File: src/rtl/fetch_queue.sv
`default_nettype none
// ============================================================================
// Module      : fetch_queue
// Description : Instruction buffer between fetch and decode. Circular FIFO of
//               {instr, pc} entries with valid/ready on both sides, flush,
//               and an almost_full stall indication for the fetch PC.
//               Optional same-cycle bypass when empty: FETCHQ_BYPASS_EN.
// Revision    : 1.0 - initial release
// ============================================================================
module fetch_queue #(
  parameter int DEPTH        = 8,
  parameter int DATA_WIDTH   = 32,
  parameter int PC_WIDTH     = 8,
  parameter int AFULL_THRESH = DEPTH - 2
) (
  input  logic                     clk,
  input  logic                     reset,
  input  logic                     flush,
  input  logic                     in_valid,
  input  logic [DATA_WIDTH-1:0]    in_instr,
  input  logic [PC_WIDTH-1:0]      in_pc,
  output logic                     in_ready,
  output logic                     almost_full,
  output logic                     out_valid,
  output logic [DATA_WIDTH-1:0]    out_instr,
  output logic [PC_WIDTH-1:0]      out_pc,
  input  logic                     out_ready,
  output logic [$clog2(DEPTH):0]   count
);

  localparam int PTR_W = $clog2(DEPTH);
  localparam int CNT_W = PTR_W + 1;
  localparam logic [CNT_W-1:0] C_FULL  = CNT_W'(DEPTH);
  localparam logic [CNT_W-1:0] C_AFULL = CNT_W'(AFULL_THRESH);

  logic [DATA_WIDTH-1:0] instr_mem [DEPTH];
  logic [PC_WIDTH-1:0]   pc_mem    [DEPTH];
  logic [PTR_W-1:0]      rptr;
  logic [PTR_W-1:0]      wptr;
  logic [CNT_W-1:0]      count_r;

  logic stored_valid;
  logic bypass_hit;
  logic push;
  logic pop;

  assign stored_valid = (count_r != '0);
  assign in_ready     = (count_r != C_FULL);
  assign almost_full  = (count_r >= C_AFULL);
  assign count        = count_r;

`ifdef FETCHQ_BYPASS_EN
  // Empty queue forwards the incoming instruction straight to decode
  always_comb begin
    bypass_hit = !stored_valid && in_valid && !flush && !reset;
    out_valid  = stored_valid || bypass_hit;
    out_instr  = bypass_hit ? in_instr : instr_mem[rptr];
    out_pc     = bypass_hit ? in_pc    : pc_mem[rptr];
    // A bypassed instruction that decode takes now never enters storage
    push       = in_valid && in_ready && !(bypass_hit && out_ready);
    pop        = stored_valid && out_ready;
  end
`else
  // Outputs come only from registered state; head entry is at rptr
  always_comb begin
    bypass_hit = 1'b0;
    out_valid  = stored_valid;
    out_instr  = instr_mem[rptr];
    out_pc     = pc_mem[rptr];
    push       = in_valid && in_ready;
    pop        = stored_valid && out_ready;
  end
`endif

  // Pointer, occupancy and storage update; reset > flush > push/pop
  always_ff @(posedge clk) begin
    if (reset) begin
      rptr    <= '0;
      wptr    <= '0;
      count_r <= '0;
      for (int i = 0; i < DEPTH; i++) begin
        instr_mem[i] <= '0;
        pc_mem[i]    <= '0;
      end
    end else if (flush) begin
      // Contents are left in place; only the bookkeeping is cleared
      rptr    <= '0;
      wptr    <= '0;
      count_r <= '0;
    end else begin
      if (push) begin
        instr_mem[wptr] <= in_instr;
        pc_mem[wptr]    <= in_pc;
        wptr            <= wptr + PTR_W'(1);
      end
      if (pop) begin
        rptr <= rptr + PTR_W'(1);
      end
      if (push && !pop) begin
        count_r <= count_r + CNT_W'(1);
      end else if (pop && !push) begin
        count_r <= count_r - CNT_W'(1);
      end
    end
  end

endmodule
`default_nettype wire
File: config.mk
export PLATFORM = ihp-sg13g2
export DESIGN_NAME = fetch_queue
export DESIGN_NICKNAME = d
export VERILOG_FILES = /design/src/rtl/fetch_queue.sv
export SDC_FILE = /design/constraint.sdc
export NUM_CORES = 1
export LEC_CHECK = 0
export BUFFER_PORTS_ARGS = -buffer_cell sg13g2_buf_4
export CAP_MARGIN = 15
export CORE_ASPECT_RATIO = 2
export CORE_MARGIN = 22
export CORE_UTILIZATION = 35
export DETAILED_ROUTE_END_ITERATION = 8
export PLACE_DENSITY = 0.58
export SLEW_MARGIN = 20
export SYNTH_ARGS = -nofsm -noshare
export SYNTH_HDL_FRONTEND = slang
export SYNTH_SLANG_ARGS = --single-unit
export TNS_END_PERCENT = 30
File: constraint.sdc
create_clock -name clk -period 1.17 [get_ports clk]
set_clock_uncertainty 0.05 [all_clocks]
set_input_delay 0.0585 -clock clk [delete_from_list [all_inputs] [get_ports clk]]
set_output_delay 0.0585 -clock clk [all_outputs]
set_load 0.01 [all_outputs]
# Word-level counts from Yosys, hierarchy flattened
# Memories as Yosys holds them, arrays and structs flattened. A register that Yosys moved wholly into a read port is not among the register bits.
# Index checks and enable logic that the tools add are counted.
[totals]
mem_count = 2
ramBits = 320
out_inout_bits = 47
word_cells = 40
register_bits = 10
input_bits = 45
[classes]
n_lt_le_gt_ge = 1
reduce_logical = 11
n_mux = 18
eq_ne = 1
add_sub_neg = 4
[memory_table]
columns = ["name", "words", "width", "rd", "rd_ports_with_merged_regs", "write_ports", "line", "source"]
rows = [
  ["instr_mem", 8, 32, 1, 1, 8, "36", "logic [DATA_WIDTH-1:0] instr_mem [DEPTH];"],
  ["pc_mem", 8, 8, 1, 1, 8, "37", "logic [PC_WIDTH-1:0] pc_mem [DEPTH];"],
]
[op_table]
columns = ["operator", "n"]
rows = [
  ["$mux W32", 1],
  ["$reduce_or A32 Y1", 1],
  ["$mux W3", 6],
  ["$mux W1", 8],
  ["$mux W4", 2],
  ["$mux W8", 1],
  ["$reduce_or A8 Y1", 1],
  ["$add A3 B1 Y3 const B", 2],
  ["$add A4 B1 Y4 const B", 1],
  ["$ge A4 B3 Y1 const B", 1],
  ["$logic_and A1 B1 Y1", 4],
  ["$ne A4 B4 Y1 const B", 1],
  ["$reduce_bool A4 Y1", 1],
  ["$sub A4 B1 Y4 const B", 1],
  ["$logic_not A1 Y1", 2],
  ["$reduce_bool A2 Y1", 1],
  ["$reduce_or A2 Y1", 1],
]

# Longest topological paths before layout
# Gate-level depths: netlist (run 1).
[logic_depth]
ltp_word = 8
ltp_mapped = 9
mapped_depth_nobuf = 5

# Worst setup path after synthesis (run 1)
# No wires, ideal clock.
[synth_path]
path_type = "register to register"
startpoint = "reg count_r[1], in the netlist count[1]"
endpoint = "mem instr_mem[2][0]"
t_arrival_ps = 1074
synth_period_minus_slack_ps = 1247
path_slack_ps = -77
setup_ps = 122
t_required_ps = 998
n_path_buf = 5
stages_incl_launch_ff = 10
cell_sequence = "dfrbpq_1 > buf_8 > or2_1 > buf_4 > o21ai_1 > buf_4 > nor4_2 > buf_4 > buf_8 > mux2_1"
[synth_lines]
columns = ["element", "line", "source"]
rows = [
  ["start: declaration", "40", "logic [CNT_W-1:0] count_r;"],
  ["start signal: assignment", "100", "count_r <= count_r + CNT_W'(1);"],
  ["start signal: assignment", "102", "count_r <= count_r - CNT_W'(1);"],
  ["end: declaration", "36", ""],
]

==> results.py, run 1 <==
metrics = {
    "logic_synthesis": {
        "synth.distinct_cells": 31,
        "synth.area.top_cells": "dfrbpq_1 (52%), mux2_1 (21%), mux4_1 (9.7%), nor2b_1 (9.3%), buf_1 (2.2%)",
        "synth_area_leader_cell": "dfrbpq_1",
        "ys_seq_area_share_pct": 51.9,
        "synth_cells": 1324,
        "yosysMostFrequentCell": "mux2_1",
        "syn-cell-area_um2": 31500,
        "synth.avg_cell_area_um2": 23.8,
        "ys_ff_latch": 333,
        "synth.top_cell.area_share_pct": 51.9,
        "synthTopCellsByCount": "mux2_1 (361), dfrbpq_1 (333), nor2b_1 (324), buf_1 (95), mux4_1 (80)",
        "yosys_warnings": 1,
        "ys.flop_type": "dfrbpq_1",
    },
    "routing": {
        "drt_iter0_drc": 391,
        "wirelength_metal2_mm": 35.3,
        "vias": 10715,
        "firstDrtPassIters": 4,
        "wl_per_cell_um": 31.4,
        "wl_metal3_mm": 24.0,
        "routed_wl_mm": 59.6,
        "drc_errors": 0,
        "wl_metal4_um": 302,
        "final_antenna_net_count": 0,
        "viasPerCell": 5.64,
    },
    "outcome": {
        "violations": "setup timing",
        "status": "finished with violations",
    },
    "sta": {
        "maxSlewHeadroom_pct": 92.4,
        "worst_slack_ns": -0.161,
        "hold_violations": 0,
        "finalCriticalPeriod_ns": 1.33,
        "tightest_slew_ns": 0.189,
        "setup_viol": 256,
        "clock.fmax_ghz": 0.751,
        "hold_slack_ns": 0.0840,
        "rsz0062_at_grt": "yes",
        "slew_violations": 0,
        "period_share_pct": 114,
        "drv_fanout": 0,
    },
    "placed_design": {
        "gp_congestion": 0.484,
        "place_area_um2": 36100,
        "io_buffers": 91,
        "dpl.hpwl_mm": 44.1,
    },
    "power_and_ir_drop": {
        "combinationalPowerShare_pct": 4.0,
        "ir_worst_vdd_uv": 16300,
        "p_sw_share_pct": 15.2,
        "intPower_w": 0.0232,
        "p_clk_share_pct": 39.2,
        "seqPwrFrac_pct": 56.9,
        "p_switching_w": 0.00418,
        "power_density_nw_per_um2": 680,
        "power_leakage_nw": 3340,
    },
    "layout": {
        "n_antenna_cell": 0,
        "nets": 1939,
        "final_cell_area_um2": 40300,
        "area_delta_synth_final_pct": 28.1,
        "nFillCells": 5066,
        "seq_area_um2": 16300,
        "drive_above_1_share_pct": 15.6,
        "multi_input_area_um2": 13200,
    },
    "worst_setup_path": {
        "crit_type": "reg -> out",
        "rr_worst_depth": 7,
        "worstPathCellList": "buf_8, buf_16, buf_8, mux4_1, mux2_1, buf_4",
        "cp_slowest_stage_delay_ns": 0.22,
        "worst_path_max_delay_cell": "mux4_1",
        "path_common_cell": "buf_8",
        "r2r-start": "count[1]",
        "cp.arrival_ns": 1.22,
        "cp_top_family": "buffers and inverters",
        "reg2reg_to": "pc_mem[4][7]",
        "critPathBufInv": 4,
        "end_kind": "primary output",
        "ff2ff_setup_slack_ns": -0.09,
        "critPathRequiredTime_ns": 1.06,
        "critPathLaunchType": "register",
        "cp_max_fo": 8,
    },
    "clock_network": {
        "cts_tree": "built",
        "htree_levels": 3,
        "clock_latency_ns": 0.28,
        "cts.sinks": 333,
        "cts_buffers": 51,
        "clk_path_buf_depth": 3,
        "root_buffer": "buf_16",
        "cts.clk_slew.worst_paths_ns": 0.02,
    },
    "floorplanning": {
        "core.rowCount": 111,
        "die_h_um": 468,
        "dieArea_um2": 120000,
        "ioPinCount": 92,
        "core_um2": 88800,
        "tapCellCount": 0,
        "die_width_um": 256,
        "initial_core_util_pct": 35.4,
    },
    "run": {
        "cap_viol_max_count": 0,
    },
    "hold_path": {
        "hp-start": "in_valid",
        "holdPathStages": 4,
        "hold_class": "in -> reg",
        "min_to": "count[1]",
    },
    "global_route": {
        "antenna_found_initial": 0,
        "grt_pass1_wl_mm": 90.5,
        "grt_overflow": 0,
        "grt_usage_pct": 6.68,
        "grt_start_max_net_pins": 9,
        "grt_pass1_vias": 12062,
    },
}
[cells in the final DEF (no fill, tap or decap)]
| master | count |
|---|---|
| or4_1 | 1 |
| nand3_1 | 6 |
| buf_2 | 25 |
| nand2_2 | 1 |
| dfrbpq_1 | 330 |
| buf_4 | 101 |
| tiehi | 333 |
| a221oi_1 | 2 |
| inv_2 | 1 |
| buf_1 | 83 |
| nand2b_1 | 2 |
| nor3_1 | 1 |
| o21ai_1 | 7 |
| inv_1 | 5 |
| nand3b_1 | 3 |
| xnor2_1 | 2 |
| nand2_1 | 5 |
| a21oi_1 | 6 |
| mux4_1 | 80 |
| buf_16 | 84 |
| nor2_2 | 2 |
| dlygate4sd3_1 | 41 |
| a21o_1 | 1 |
| dfrbpq_2 | 3 |
| a21oi_2 | 2 |
| nor2_1 | 8 |
| nor2b_1 | 324 |
| mux2_1 | 354 |
| or2_1 | 3 |
| nand4_1 | 3 |
| buf_8 | 64 |
| nor4_2 | 2 |
| mux2_2 | 7 |
| xor2_1 | 3 |
| nor3_2 | 4 |
[layout make-up]
| cell class | count | share of cell area (%) |
|---|---|---|
| sequential | 333 | 40.5 |
| inverter | 6 | 0.0856 |
| timing repair buffer | 340 | 14.1 |
| clock buffer | 58 | 6.47 |
| tie | 333 | 6.00 |
| multi-input combinational | 829 | 32.9 |
[metrics by stage]
| stage | util, % | cells | total power [W] | setup slack [ns] | TNS, ns |
|---|---|---|---|---|---|
| floorplan | - | 1656 | 0.0163 | -0.0445 | -3.78 |
| global placement | 40.6 | 1783 | 0.0167 | -0.0788 | -10.28 |
| detailed placement | 40.6 | 1783 | 0.0167 | -0.0882 | -10.99 |
| CTS | 45.0 | 1890 | 0.0275 | -0.230 | -14.58 |
| global route | 45.4 | 1899 | 0.0280 | -0.289 | -35.39 |
| finish | 45.4 | 1899 | 0.0274 | -0.161 | -11.72 |
[power by group through the flow]
stage               Combinational [W]  Sequential [W]  Clock (W)
global placement             0.000970          0.0157          0
CTS                           0.00108          0.0156     0.0109
detailed placement           0.000970          0.0157          0
finish                        0.00108          0.0156     0.0107
floorplan                    0.000606          0.0157          0
global route                  0.00120          0.0156     0.0113
[worst register-to-register path: cells and delay by family, from the launching register on]
kind	cells	stage delay, ns
AOI/OAI and AO/OA	1	0.10
and+or+nand+nor	2	0.27
DFF	1	0.18
muxes	1	0.16
buffers and inverters	3	0.38
[routing by layer]
layer | global-route usage, % | part of all wire, %
Metal3 | 9.75 | 40
Metal2 | 17.8 | 59
Metal4 | 0.0435 | 0.51
Metal5 | 0 | 0
[logic make-up (layout without fill, tap and decap cells)]
logic type      Yosys count  in the layout  synth area share, %
compound gates           18             18                0.583
xor+xnor                  5              5                0.231
buf+inv                 161            404                 6.07
flops                   333            333                 51.9
mux                     441            441                 30.5
other cells               1            333               0.0231
simple gates            365            365                 10.7
[worst max path at each step]
stage | depth (start not counted) | from | end
after floorplan | 9 | count[1] | instr_mem[2][0]
after global placement | 6 | count[1] | instr_mem[2][26]
after detailed placement | 6 | count[1] | instr_mem[2][26]
after CTS | 6 | register | out_instr[14]
after global routing | 6 | register | out_instr[15]
final | 6 | register | out_pc[2]
[sequential cells by signal (all words and copies together), names as in the netlist, named ones only]
register and flops:
pc_mem 64, wptr 3, rptr 3, instr_mem 256
count 4
[repair_timing]
item	CTS	global route
setup buffers	8	9
pin swaps	6	6
resized for setup	54	21
setup endpoints to repair	266	345
endpoints found under the hold margin	326	0
hold buffers	41	0
(Power assumes the default switching activity.)
==> inputs of run 2 (changes only) <==
Settings changed: ABC_AREA set to 1, GPL_TIMING_DRIVEN set to 1, PLACE_DENSITY 0.58 to 0.59.
==> results.py, run 2 <==
metrics = {
    "worst_setup_path": {
        "worstPathCellList": "inv_4, buf_16, buf_16, buf_16, a21oi_2, o21ai_1, o21ai_1, mux2_2, buf_8",
        "path_common_cell": "buf_16",
        "cp.arrival_ns": 1.29,
        "cp_max_fo": 7,
        "end_kind": "primary output",
        "critPathBufInv": 5,
        "critPathLaunchType": "register",
        "crit_type": "reg -> out",
        "cp_slowest_stage_delay_ns": 0.20,
        "cp_top_family": "buffers and inverters",
        "critPathRequiredTime_ns": 1.06,
        "worst_path_max_delay_cell": "dfrbpq_2",
    },
    "hold_path": {
        "hold_class": "in -> reg",
    },
    "clock_network": {
        "cts_tree": "built",
        "cts.clk_slew.worst_paths_ns": 0.03,
        "clk_path_buf_depth": 3,
        "root_buffer": "buf_16",
        "htree_levels": 3,
        "cts_buffers": 51,
        "cts.sinks": 333,
        "clock_latency_ns": 0.28,
    },
    "global_route": {
        "antenna_found_initial": 0,
        "grt_usage_pct": 8.15,
        "grt_pass1_vias": 13909,
        "grt_pass1_wl_mm": 104,
        "grt_start_max_net_pins": 9,
        "grt_overflow": 0,
    },
    "floorplanning": {
        "initial_core_util_pct": 35.2,
        "core.rowCount": 107,
        "die_width_um": 247,
        "ioPinCount": 92,
        "core_um2": 81900,
        "dieArea_um2": 111000,
        "tapCellCount": 0,
        "die_h_um": 450,
    },
    "routing": {
        "drc_errors": 0,
        "routed_wl_mm": 69.2,
        "wl_per_cell_um": 28.6,
        "viasPerCell": 5.75,
        "drt_iter0_drc": 717,
        "vias": 13919,
        "final_antenna_net_count": 0,
        "firstDrtPassIters": 5,
    },
    "logic_synthesis": {
        "ys_seq_area_share_pct": 56.5,
        "ys.flop_type": "dfrbpq_1",
        "yosysMostFrequentCell": "o21ai_1",
        "synth.area.top_cells": "dfrbpq_1 (57%), o21ai_1 (18%), nand2_1 (7.5%), a21oi_1 (2.8%), mux2_1 (2.5%)",
        "synth.distinct_cells": 24,
        "ys_ff_latch": 333,
        "synth_cells": 1752,
        "synth.top_cell.area_share_pct": 56.5,
        "synth_area_leader_cell": "dfrbpq_1",
        "synth.avg_cell_area_um2": 16.5,
        "yosys_warnings": 1,
        "syn-cell-area_um2": 28800,
        "synthTopCellsByCount": "o21ai_1 (565), dfrbpq_1 (333), nand2_1 (298), inv_1 (129), a21oi_1 (90)",
    },
    "power_and_ir_drop": {
        "ir_worst_vdd_uv": 26600,
        "power_leakage_nw": 2900,
        "power_density_nw_per_um2": 688,
    },
    "sta": {
        "maxSlewHeadroom_pct": 88.5,
        "drv_fanout": 0,
        "worst_slack_ns": -0.230,
        "fin_setup_tns_ns": -25.52,
        "tightest_slew_ns": 0.289,
        "setup_viol": 300,
        "rsz0062_at_grt": "yes",
        "slew_violations": 0,
        "hold_violations": 0,
        "hold_slack_ns": 0.0561,
        "finalCriticalPeriod_ns": 1.40,
        "period_share_pct": 120,
        "clock.fmax_ghz": 0.714,
    },
    "layout": {
        "nFillCells": 4650,
        "largest_reg_flops": 256,
        "area_delta_synth_final_pct": 40.8,
        "regMostFlops": "instr_mem",
        "n_antenna_cell": 0,
        "layout_commonest_cell": "o21ai_1",
        "final_cell_mix": "o21ai_1 (565), tiehi (333), dfrbpq_1 (329)",
        "nets": 2460,
        "drive_above_1_share_pct": 26.0,
    },
    "outcome": {
        "status": "finished with violations",
        "violations": "setup timing",
    },
    "placed_design": {
        "dpl.hpwl_mm": 52.3,
        "io_buffers": 91,
        "gp_congestion": 0.494,
        "dp_slack_ns": -0.181,
    },
    "run": {
        "cap_viol_max_count": 0,
    },
}
-- run 2: changes by cell type in the layout (fill, tap and decap cells not counted), sizes merged, moves of 80 or more --
cell / delta
nor2: +88
inv: +130
o21ai: +558
a21oi: +83
buf: +107
nor2b: -317
mux4: -80
mux2: -321
nand2: +330
-- run 2: layout make-up --
class | instances | area [um^2] | area share (%)
Timing Repair Buffer | 407 | 7570 | 18.6
Clock buffer | 58 | 2610 | 6.42
Sequential cell | 333 | 16300 | 40.2
Tie cell | 333 | 2420 | 5.95
Inverter | 136 | 786 | 1.93
Multi-Input combinational cell | 1153 | 10900 | 26.9
-- run 2: power breakdown --
group	internal [W]	total (W)	switching, W
combinational	0.000726	0.00159	0.000862
clock	0.00714	0.0108	0.00362
sequential	0.0156	0.0156	0.0000419
total	0.0234	0.0280	0.00452
-- run 2: worst paths after layout --
check	start	to	cells past startpoint	slack (ns)
worst max-delay path	register	out_instr[11]	9	-0.23
worst min-delay path	in_instr[2]	instr_mem[0][2]	3	0.06
worst min register to register	instr_mem[1][0]	instr_mem[1][0]	2	0.23
worst max register to register	count[3]	instr_mem[5][27]	13	-0.15
-- run 2: metrics by stage --
step                cell area, um^2  total power [W]  cells  utilization (%)
finish                        40600           0.0280   2420             49.6
global route                  40600           0.0286   2420             49.6
CTS                           39800           0.0280   2404             48.5
detailed placement            35100           0.0171   2330             42.9
global placement              35100           0.0171   2330             42.9
floorplan                     31400           0.0164   2084                -
-- run 2: tightest hold or removal path, stage by stage --
cell     delay, ns
buf_4         0.06
inv_1         0.14
o21ai_1       0.09
-- run 2: repair_timing --
action / 4_1_cts / 5_1_grt
hold endpoints to repair: 5 / 0
resized for setup: 250 / 106
setup buffers: 16 / 19
endpoints found under the setup margin: 363 / 367
hold buffers: 1 / 0
pin swaps: 35 / 32
-- run 2: per-layer routing --
layer	vias to the layer above	wire length [um]	GRT usage (%)
Metal4	0	2490	0.206
Metal2	6463	40700	22.8
Metal5	-	0	0
Metal1	7111	-	-
Metal3	345	26100	11.0
-- run 2: cell families after synthesis --
logic type	after synthesis	synth area share, %
AND/OR/NAND/NOR	453	12.2
AO/OA/AOI/OAI	656	20.6
flip-flops	333	56.5
XOR/XNOR	4	0.201
buffers and inverters	265	7.86
other	1	0.0252
multiplexers	40	2.52
==> inputs of run 3 (changes only) <==
Settings changed: PLACE_DENSITY 0.59 to 0.64.
==> results.py, run 3 (synthesis gave the netlist of run 2 again) <==
metrics = {
    "hold_path": {
        "hold_class": "in -> reg",
        "hp-start": "in_instr[17]",
        "min_to": "instr_mem[1][17]",
        "holdPathStages": 3,
    },
    "sta": {
        "rsz0062_at_grt": "yes",
        "finalCriticalPeriod_ns": 1.39,
        "fin_setup_tns_ns": -29.10,
        "clock.fmax_ghz": 0.720,
        "hold_violations": 0,
        "period_share_pct": 119,
        "setup_viol": 336,
        "drv_fanout": 0,
        "tightest_slew_ns": 0.299,
        "slew_violations": 0,
        "maxSlewHeadroom_pct": 88.1,
        "worst_slack_ns": -0.219,
    },
    "layout": {
        "nets": 2442,
        "n_antenna_cell": 0,
        "layout_commonest_cell": "o21ai_1",
        "final_cell_mix": "o21ai_1 (565), tiehi (333), dfrbpq_1 (329)",
        "drive_above_1_share_pct": 29.3,
        "regMostFlops": "instr_mem",
        "nFillCells": 4648,
        "final_util_pct": 49.6,
        "multi_input_area_um2": 11200,
        "seq_area_um2": 16300,
        "area_delta_synth_final_pct": 40.7,
        "largest_reg_flops": 256,
    },
    "routing": {
        "wl_metal4_mm": 2.75,
        "wl_metal3_mm": 24.7,
        "drt_iter0_drc": 857,
        "viasPerCell": 5.82,
        "wirelength_metal2_mm": 40.9,
        "drc_errors": 0,
        "firstDrtPassIters": 5,
        "final_antenna_net_count": 0,
        "vias": 13991,
        "wl_per_cell_um": 28.5,
        "top_layer_used": "Metal5",
        "routed_wl_mm": 68.4,
    },
    "clock_network": {
        "root_buffer": "buf_16",
        "clk_path_buf_depth": 3,
        "postCtsHoldBufs": 0,
        "cts.clk_slew.worst_paths_ns": 0.03,
        "cts.sinks": 333,
        "clock_latency_ns": 0.28,
        "cts_buffers": 51,
        "cts_tree": "built",
        "htree_levels": 3,
    },
    "floorplanning": {
        "die_width_um": 247,
        "core.rowCount": 107,
        "tapCellCount": 0,
        "ioPinCount": 92,
        "core_um2": 81900,
        "dieArea_um2": 111000,
        "initial_core_util_pct": 35.2,
        "die_h_um": 450,
    },
    "outcome": {
        "status": "finished with violations",
        "violations": "setup timing",
    },
    "power_and_ir_drop": {
        "intPower_w": 0.0235,
        "seqPwrFrac_pct": 55.9,
        "combinationalPowerShare_pct": 5.9,
        "p_sw_share_pct": 16.1,
        "power_leakage_nw": 2900,
        "p_switching_w": 0.00450,
        "power_density_nw_per_um2": 689,
        "ir_worst_vdd_uv": 13800,
        "total_power_w": 0.0280,
        "p_clk_share_pct": 38.3,
    },
    "worst_setup_path": {
        "reg2reg_to": "instr_mem[0][21]",
        "rr_worst_depth": 13,
        "critPathRequiredTime_ns": 1.06,
        "cp_max_fo": 8,
        "crit_type": "reg -> out",
        "r2r-start": "count[3]",
        "cp.arrival_ns": 1.28,
        "ff2ff_setup_slack_ns": -0.16,
        "critPathLaunchType": "register",
        "end_kind": "primary output",
    },
    "global_route": {
        "grt_overflow": 0,
        "grt_pass1_vias": 13895,
        "grt_usage_pct": 7.99,
        "antenna_found_initial": 0,
        "grt_pass1_wl_mm": 102,
        "grt_start_max_net_pins": 9,
    },
    "placed_design": {
        "io_buffers": 91,
        "gp_congestion": 0.504,
        "dpl.hpwl_mm": 51.2,
    },
    "run": {
        "cap_viol_max_count": 0,
    },
}
[run 3: area by class of cell]
| cell class | count | share of cell area, % |
|---|---|---|
| clock buffers | 58 | 6.43 |
| inverters | 136 | 1.90 |
| multi-input cells | 1153 | 27.6 |
| flip-flops and latches | 333 | 40.2 |
| tie cells | 333 | 5.95 |
| repair buffers | 389 | 17.9 |
[run 3: critical path, stage by stage (launching register included)]
cell and delay [ns]:
dfrbpq_2 0.19, inv_4 0.05, buf_16 0.10, buf_8 0.09, buf_8 0.08, o21ai_1 0.18, o21ai_1 0.08, mux2_1 0.14
buf_4 0.08
[run 3: worst max path at each step]
stage / endpoint / cells after the start / slack [ns] / from
final: out_instr[8] / 8 / -0.22 / register
after global routing: out_instr[29] / 8 / -0.33 / register
after CTS: out_pc[6] / 8 / -0.27 / register
after detailed placement: instr_mem[1][25] / 11 / -0.18 / count[3]
after global placement: pc_mem[3][0] / 11 / -0.20 / count[3]
after floorplan: pc_mem[7][6] / 11 / -0.06 / count[0]
[run 3: per-layer routing]
metal   up-vias  GRT usage, %
Metal5        -             0
Metal2     6528          22.9
Metal3      392          10.3
Metal4        2         0.175
Metal1     7069             -
[run 3: metrics by stage]
| step | worst slack, ns | instances | hold slack [ns] | area [um^2] |
|---|---|---|---|---|
| after CTS | -0.271 | 2402 | 0.0219 | 39500 |
| after global routing | -0.330 | 2402 | 0.0211 | 40600 |
| after floorplan | -0.0595 | 2084 | 0.153 | 31400 |
| final | -0.219 | 2402 | 0.0463 | 40600 |
| after global placement | -0.198 | 2323 | 0.226 | 35000 |
| after detailed placement | -0.183 | 2323 | 0.230 | 35000 |
[run 3: repair_timing]
item                       CTS  global route
resized for setup          290           145
setup buffers               23             7
setup endpoints to repair  365           370
pin swaps                   32            32
[run 3: power by group through the flow]
stage	clock network (W)	registers [W]	logic, W
6_report	0.0107	0.0156	0.00164
5_1_grt	0.0112	0.0156	0.00177
4_1_cts	0.0108	0.0156	0.00152
3_5_place_dp	0	0.0157	0.00133
3_3_place_gp	0	0.0157	0.00132
2_1_floorplan	0	0.0157	0.000686
